## src/rtl/shift_add_multiplier_pkg.sv

```systemverilog
// Shared definitions for the shift-and-add multiplier: FSM state encoding
// and the width helper for the iteration counter.
package shift_add_multiplier_pkg;

    typedef enum logic [1:0] {
        IDLE = 2'd0,
        CALC = 2'd1,
        DONE = 2'd2
    } state_e;

    // Iteration counter width for an N-bit operand.
    function automatic int cnt_width(input int n);
        return $clog2(n) + 1;
    endfunction

endpackage

```

## src/rtl/shift_add_multiplier_cla.sv

```systemverilog
// N-bit carry-lookahead adder producing an (N+1)-bit sum; the MSB is the
// carry out, so accumulating A + M never loses an overflow.
module CarryLookAhead_Adder #(
    parameter int N = 8
) (
    input  logic [N-1:0] num1,
    input  logic [N-1:0] num2,
    output logic [N:0]   result
);

    logic [N-1:0] gen;
    logic [N-1:0] prop;
    logic [N:0]   carry;

    // Generate/propagate terms and the lookahead carry chain.
    always_comb begin
        // NOTE: every variable gets a value before any conditional or loop
        // logic, so the block stays purely combinational with no latches.
        gen   = num1 & num2;
        prop  = num1 ^ num2;
        carry = '0;
        for (int i = 0; i < N; i++) begin
            carry[i+1] = gen[i] | (prop[i] & carry[i]);
        end
        result = {carry[N], prop ^ carry[N-1:0]};
    end

endmodule

```

## src/rtl/shift_add_multiplier.sv

```systemverilog
// Sequential unsigned N x N multiplier: one add-and-shift iteration per
// clock in CALC, a one-cycle done pulse in DONE, fixed N+2 cycle period.
module shift_add_multiplier
    import shift_add_multiplier_pkg::*;
#(
    parameter int N = 8
) (
    input  logic           clk,
    input  logic           rst,
    input  logic           start,
    input  logic [N-1:0]   multiplicand,
    input  logic [N-1:0]   multiplier,
    output logic           busy,
    output logic           done,
    output logic [2*N-1:0] product
);

    localparam int CW = cnt_width(N);

    state_e           state_q, state_d;
    logic [N-1:0]     m_q, m_d;
    logic [N-1:0]     a_q, a_d;
    logic [N-1:0]     q_q, q_d;
    logic             c_q, c_d;
    logic [CW-1:0]    cnt_q, cnt_d;
    logic [2*N-1:0]   product_q, product_d;

    logic [N:0]       sum;   // {C_next, A_sum} from the adder
    logic [N:0]       acc;   // {C, A} after the conditional add

    CarryLookAhead_Adder #(.N(N)) u_cla (
        .num1   (a_q),
        .num2   (m_q),
        .result (sum)
    );

    // Next-state logic: operand load in IDLE, add-and-shift in CALC.
    always_comb begin
        state_d   = state_q;
        m_d       = m_q;
        a_d       = a_q;
        q_d       = q_q;
        c_d       = c_q;
        cnt_d     = cnt_q;
        product_d = product_q;
        acc       = {c_q, a_q};

        case (state_q)
            IDLE: begin
                if (start) begin
                    m_d     = multiplicand;
                    q_d     = multiplier;
                    a_d     = '0;
                    c_d     = 1'b0;
                    cnt_d   = '0;
                    state_d = CALC;
                end
            end
            CALC: begin
                // C is always 0 between iterations, so {C,A} is the no-add case.
                acc = q_q[0] ? sum : {c_q, a_q};
                {c_d, a_d, q_d} = {1'b0, acc, q_q[N-1:1]};
                cnt_d = cnt_q + CW'(1);
                if (cnt_q == CW'(N - 1)) begin
                    product_d = {a_d, q_d};
                    state_d   = DONE;
                end
            end
            DONE: begin
                state_d = IDLE;
            end
            default: begin
                state_d = IDLE;
            end
        endcase
    end

    // State and datapath registers with synchronous reset.
    always_ff @(posedge clk) begin
        // NOTE: sequential state uses non-blocking assignments so all
        // registers update together from values sampled at the same edge.
        if (rst) begin
            // NOTE: the datapath registers are few, so they are reset along
            // with control; a reset leaves no stale operand or product.
            state_q   <= IDLE;
            m_q       <= '0;
            a_q       <= '0;
            q_q       <= '0;
            c_q       <= 1'b0;
            cnt_q     <= '0;
            product_q <= '0;
        end else begin
            state_q   <= state_d;
            m_q       <= m_d;
            a_q       <= a_d;
            q_q       <= q_d;
            c_q       <= c_d;
            cnt_q     <= cnt_d;
            product_q <= product_d;
        end
    end

    assign busy    = (state_q == CALC);
    assign done    = (state_q == DONE);
    assign product = product_q;

endmodule

```

## config.mk

```make
export PLATFORM = asap7
export DESIGN_NAME = shift_add_multiplier
export DESIGN_NICKNAME = d
export VERILOG_FILES = /design/src/rtl/shift_add_multiplier_pkg.sv /design/src/rtl/shift_add_multiplier_cla.sv /design/src/rtl/shift_add_multiplier.sv
export SDC_FILE = /design/constraint.sdc
export NUM_CORES = 1
export LEC_CHECK = 0
export BUFFER_PORTS_ARGS = -buffer_cell BUFx2_ASAP7_75t_R
export CAP_MARGIN = 30
export CELL_PAD_IN_SITES_DETAIL_PLACEMENT = 0
export CELL_PAD_IN_SITES_GLOBAL_PLACEMENT = 1
export CORE_ASPECT_RATIO = 0.7
export CORE_MARGIN = 2
export CORE_UTILIZATION = 49
export CORNER = WC
export DETAILED_ROUTE_END_ITERATION = 8
export GPL_ROUTABILITY_DRIVEN = 1
export PLACE_DENSITY_LB_ADDON = 0.1
export SETUP_SLACK_MARGIN = 40.0
export SKIP_CTS_REPAIR_TIMING = 1
export SLEW_MARGIN = 0
export SYNTH_ARGS = -nofsm -noshare
export SYNTH_HDL_FRONTEND = slang
export SYNTH_SLANG_ARGS = --single-unit
```

## constraint.sdc

```tcl
# times in ps, capacitances in fF
create_clock -name clk -period 1860 [get_ports clk]
set_input_delay 465 -clock clk [delete_from_list [all_inputs] [get_ports clk]]
set_output_delay 465 -clock clk [all_outputs]
set_load 10 [all_outputs]
```

==> results of run 1 <==
power by group through the flow:
stage	clock [mW]	combinational [mW]	sequential, mW
3_5_place_dp	0	0.00698	0.0260
3_3_place_gp	0	0.00700	0.0260
4_1_cts	0.0100	0.00701	0.0250
5_1_grt	0.0106	0.00736	0.0251
6_report	0.00974	0.00695	0.0250
2_1_floorplan	0	0.00693	0.0258
per-stage QoR:
stage / power, mW / cell area (um^2) / std cells
after floorplan: 0.0327 / 35.5 / 293
after global placement: 0.0330 / 35.1 / 331
after detailed placement: 0.0330 / 35.1 / 331
after CTS: 0.0421 / 35.6 / 338
after global routing: 0.0431 / 35.6 / 338
final: 0.0417 / 35.6 / 338
registers in the layout (all words and copies together) (netlist names):
register	count
a_q	8
cnt_q	4
m_q	8
product	16
q_q	8
state_q	2
worst max-delay path: stages, from the launching register on:
cell      delay (ps)
DFFHQNx1         118
INVx1             78
NAND2x1           32
INVx1             29
BUFx2             64
cell families (layout without fill, tap and decap cells):
family                     Yosys count  after routing  share of synthesized area
AOI/OAI and AO/OA                   66             66                      0.206
xor gates and xnor gates             1              1                    0.00452
adders and majority gates            7              7                     0.0403
buffers and inverters              101             96                      0.192
DFF                                 46             46                      0.378
and+or+nand+nor                     72             72                      0.179
worst max-delay path by stage:
stage               startpoint        to  slack (ps)
floorplan           state_q[0]      busy        1094
global placement         start  cnt_q[2]        1084
detailed placement       start  cnt_q[2]        1084
CTS                 state_q[0]      busy         985
global route        state_q[0]      busy         962
finish              state_q[0]      busy         990
final cells by class:
cell class	count	share of cell area
Multi-Input combinational cell	146	0.428
Inverter	52	0.0643
Clock buffer	7	0.0143
Timing Repair Buffer	37	0.0757
Sequential cell	46	0.377
Tap cell	50	0.0409
metal layers:
layer,vias up,track usage,part of all wire
M7,-,0,0
M6,0,0,0
M4,21,0.0233,0.11
M1,878,-,-
M2,1097,0.129,0.51
M3,123,0.0655,0.35
M5,0,0.0130,0.026
cells in the final DEF (no fill, tap or decap):
cell type   n
INVx2       1
OR3x1       5
AO21x1     17
AO32x1      1
NOR2x1      3
OR2x2       1
OAI21x1     1
OR4x1       1
AND5x1      1
BUFx2      44
OAI22x1     7
XNOR2x2     1
OA211x2    32
DFFHQNx1   46
NAND2x1    35
OA21x2      6
AND2x2     17
AOI21x1     2
AND3x1      9
INVx1      51
FAx1        7
==> impl_metrics.yaml, run 1 <==
worst_setup_path:
  reg2reg_depth: 17
  r2r_slack_ps: 1146
  cp_data_arrival_time_ps: 405
  reg2reg_to: "product[14]"
  rr_startpoint: "m_q[0]"
  criticalPathCategory: "reg2out"
  cp_data_required_time_ps: 1395
  critPathLaunchType: "register"
  worst-path-max-fanout: 12
  cp-end-kind: "output pin"
clock_tree:
  cts_root_buffer: "BUFx2"
  cts_sinks: 46
  clk_latency_ps: 81
  cts_buffers: 5
  path_clk_slew_ps: 62
  cts_max_level: 2
  cts_tree: "done"
  cts.path.max_buffers: 2
floorplan:
  fp.dieW_um: 14.2
  num_rows: 25
  core-area_um2: 68.2
  ios: 37
  dieArea_um2: 157
  start_util: 0.520
  die-height_um: 11.1
pwr:
  leakage_nw: 436
  ir_drop_v: 0.000406
  p_sw_frac: 0.264
  powerDensity_nw_per_um2: 1170
  seqPwrFrac: 0.600
  p_comb_frac: 0.167
  clockPowerShare: 0.234
  p_int_mw: 0.0303
  p_switching_mw: 0.0110
route:
  routed-wl-m3_um: 204
  m2Wirelength_um: 295
  vias: 2119
  routed_via_density: 6.27
  dr.first_iter.drc_count: 60
  ant_nets: 0
  remaining_drc_errors: 0
  dr.pass1.iters: 4
  wire_per_inst_um: 1.72
  wl_um: 581
  wl_m4_um: 65
final_layout:
  seq_area_um2: 13.4
  drive_gt1_frac: 0.354
  nFillCells: 422
  n_antenna_cell: 0
  multi_input_area_um2: 15.3
  finalCoreUtilization: 0.523
  nets: 314
  syn2layout_area_growth_pct: 0.451
global_route:
  grt_max_degree: 45
  grt_pass1_wl_um: 943
  grt_overflow_total: 0
  grt_pass1_vias: 1871
  grtUsageTotal: 0.0465
flow_run:
  drv_cap: 0
yosys:
  synthFlopType: "DFFHQNx1"
  async_flop_share: 0
  synth_fp_nets: 319
  synth_cells: 293
  yosys_warnings: 1
  synth_cell_types: 23
  yosysTopAreaCell: "DFFHQNx1"
  netlist.area_leader.share: 0.378
  synth_top_cells_by_count: "INVx1 (52), DFFHQNx1 (46), BUFx2 (36)"
  syn_avg_cell_area_um2: 0.121
  ys_ff_latch: 46
  syn_area_um2: 35.5
  yosys-top-cells-area: "DFFHQNx1 (38%), OA211x2 (11%), NAND2x1 (8.6%), BUFx2 (7.4%), INVx1 (6.4%)"
  yosysSeqAreaShare: 0.378
  yosysMostFrequentCell: "INVx1"
placed_design:
  portBuffers: 36
  place.gp.congestion: 0.550
  place_ws_ps: 1084
  dp.final_hpwl_um: 429
timing:
  tightest_slew_ps: 249
  period_share: 0.468
  slew_viol_final: 0
  fin_crit_ps: 870
  grt_setup_unrepaired: "false"
  finalHoldWorstSlack_ps: 108
  fmax_ghz: 1.15
  relSlewSlack: 0.222
  final.setup.tns_ps: 0
  hold_violations: 0
  finalClockSkew_ps: 9.42
  final-setup-viol-count: 0
  timing.final.ws_setup_ps: 990
min_path:
  worstHoldPathCells: 2
  holdPathEnd: "a_q[1]"
  holdCritStartpoint: "a_q[1]"
  hold_class: "reg2reg"
status:
  status: "finished clean"
Note: power is estimated with default switching activity, not from simulation.
==> run 2: changes to the inputs <==
--- a/config.mk
+++ b/config.mk
@@ -11,7 +11,7 @@
 export CELL_PAD_IN_SITES_GLOBAL_PLACEMENT = 1
 export CORE_ASPECT_RATIO = 0.7
 export CORE_MARGIN = 2
-export CORE_UTILIZATION = 49
+export CORE_UTILIZATION = 41
 export CORNER = WC
 export DETAILED_ROUTE_END_ITERATION = 8
 export GPL_ROUTABILITY_DRIVEN = 1
==> constraint.sdc (replaced) <==
# times in ps, capacitances in fF
create_clock -name clk -period 740 [get_ports clk]
set_input_delay 185 -clock clk [delete_from_list [all_inputs] [get_ports clk]]
set_output_delay 185 -clock clk [all_outputs]
set_load 10 [all_outputs]
==> run 2 against run 1 <==
Effect of this change: non-clock buffer count rose by 1; combinational power rose by 150%; first-iteration DRC count fell by 23%; die area rose by 13%; critical path type is now reg2reg; largest power group unchanged; highest routed layer unchanged.
==> impl_metrics.yaml, run 2 (synthesized netlist as in run 1, its figures left out) <==
route:
  dr.max_layer_used: "M5"
  dr.first_iter.drc_count: 46
  routed-wl-m3_um: 228
  wire_per_inst_um: 1.79
  wl_m4_um: 59
  routed_via_density: 6.36
  dr.pass1.iters: 3
  remaining_drc_errors: 0
  vias: 2199
  ant_nets: 0
  wl_um: 621
  m2Wirelength_um: 316
timing:
  slew_viol_final: 0
  period_share: 0.960
  tightest_slew_ps: 256
  fin_crit_ps: 710
  final-setup-viol-count: 0
  finalClockSkew_ps: 7.19
  hold_violations: 0
  relSlewSlack: 0.200
  grt_setup_unrepaired: "true"
  fmax_ghz: 1.41
worst_setup_path:
  r2r_slack_ps: 30
  worst_path_max_delay_cell: "DFFHQNx1"
  cp_common_cell: "FAx1"
  worst-path-max-fanout: 3
  criticalPathCategory: "reg2reg"
  cp-end-kind: "register"
  max_stage_delay_ps: 101
  crit_family: "adder cells"
  cp_data_required_time_ps: 801
  path_cells: "NOR2x1, FAx1, INVx1, FAx1, INVx1, FAx1, INVx1, FAx1, INVx1, FAx1, INVx1, FAx1, INVx1, FAx1, AO21x1, NAND2x1, OA211x2"
  cp_num_buf_inv: 6
  critPathLaunchType: "register"
  cp_data_arrival_time_ps: 771
floorplan:
  dieArea_um2: 178
  ios: 37
  num_rows: 28
  die-height_um: 11.8
  core-area_um2: 83.3
  start_util: 0.426
  fp.dieW_um: 15.1
clock_tree:
  cts_tree: "done"
  path_clk_slew_ps: 39
  cts_max_level: 2
  cts_sinks: 46
  cts_root_buffer: "BUFx4"
  cts_buffers: 5
  clk_latency_ps: 84
  cts.path.max_buffers: 2
final_layout:
  layout_common_cells: "INVx1 (51), DFFHQNx1 (46), BUFx2 (38), NAND2x1 (35), OA211x2 (32)"
  layout_commonest_cell: "INVx1"
  design_area_um2: 36.1
  n_antenna_cell: 0
  largest_reg_flops: 16
  syn2layout_area_growth_pct: 1.89
  drive_gt1_frac: 0.359
  nets: 315
min_path:
  hold_class: "reg2reg"
flow_run:
  drv_cap: 0
pwr:
  p_int_mw: 0.0811
  p_switching_mw: 0.0297
  seqPwrFrac: 0.564
  ir_drop_v: 0.00128
  powerDensity_nw_per_um2: 3080
  leakage_nw: 443
  p_comb_frac: 0.155
  clockPowerShare: 0.281
  p_total_mw: 0.111
  p_sw_frac: 0.267
global_route:
  grt_overflow_total: 0
  grt_max_degree: 45
  grt_pass1_wl_um: 991
  grtUsageTotal: 0.0432
  grt_pass1_vias: 1884
status:
  status: "finished clean"
placed_design:
  place.gp.congestion: 0.537
  dpl_cell_area_um2: 35.3
  dp.final_hpwl_um: 445
  portBuffers: 36
==> run 2: final timing paths <==
kind                             start  cells after the start           to
worst max-delay path            m_q[0]                     17  product[14]
worst min-delay path            a_q[1]                      2       a_q[1]
worst max register to register  m_q[0]                     17  product[14]
worst min register to register  a_q[1]                      2       a_q[1]
==> run 2: worst reg2reg max path: cells and delay by family (launching register included) <==
family,cells,stage delay [ps]
flops,1,101
compound gates,2,92
simple gates,2,56
fa+ha+maj,7,280
buf+inv,6,161
==> run 2: routing by layer <==
layer,up-vias,global-route usage
M1,883,-
M2,1197,0.115
M3,99,0.0632
M4,20,0.0238
M5,0,0.0115
M6,0,0
M7,-,0
==> run 2: metrics by stage <==
stage	worst slack [ps]	cells	setup TNS (ps)	hold WS, ps	util
after floorplan	41.1	293	0	105	-
after global placement	40.3	337	0	109	0.424
after detailed placement	33.5	337	0	108	0.424
after CTS	27.0	345	0	110	0.433
after global routing	-11.2	346	-11.2	113	0.434
final	29.9	346	0	109	0.434
==> run 2: cell type report <==
class,instances,area (um^2)
fillers,467,47.2
multi-input cells,146,15.3
flip-flops and latches,46,13.4
repair buffers,38,2.77
inverters,52,2.29
well taps,56,1.63
clock buffers,6,0.627
clock inverters,2,0.146
==> run 2: power by group through the flow <==
stage	combinational [mW]	clock, mW	sequential [mW]
2_1_floorplan	0.0168	0	0.0646
3_3_place_gp	0.0173	0	0.0652
3_5_place_dp	0.0172	0	0.0651
4_1_cts	0.0173	0.0321	0.0627
5_1_grt	0.0183	0.0338	0.0628
6_report	0.0172	0.0313	0.0627
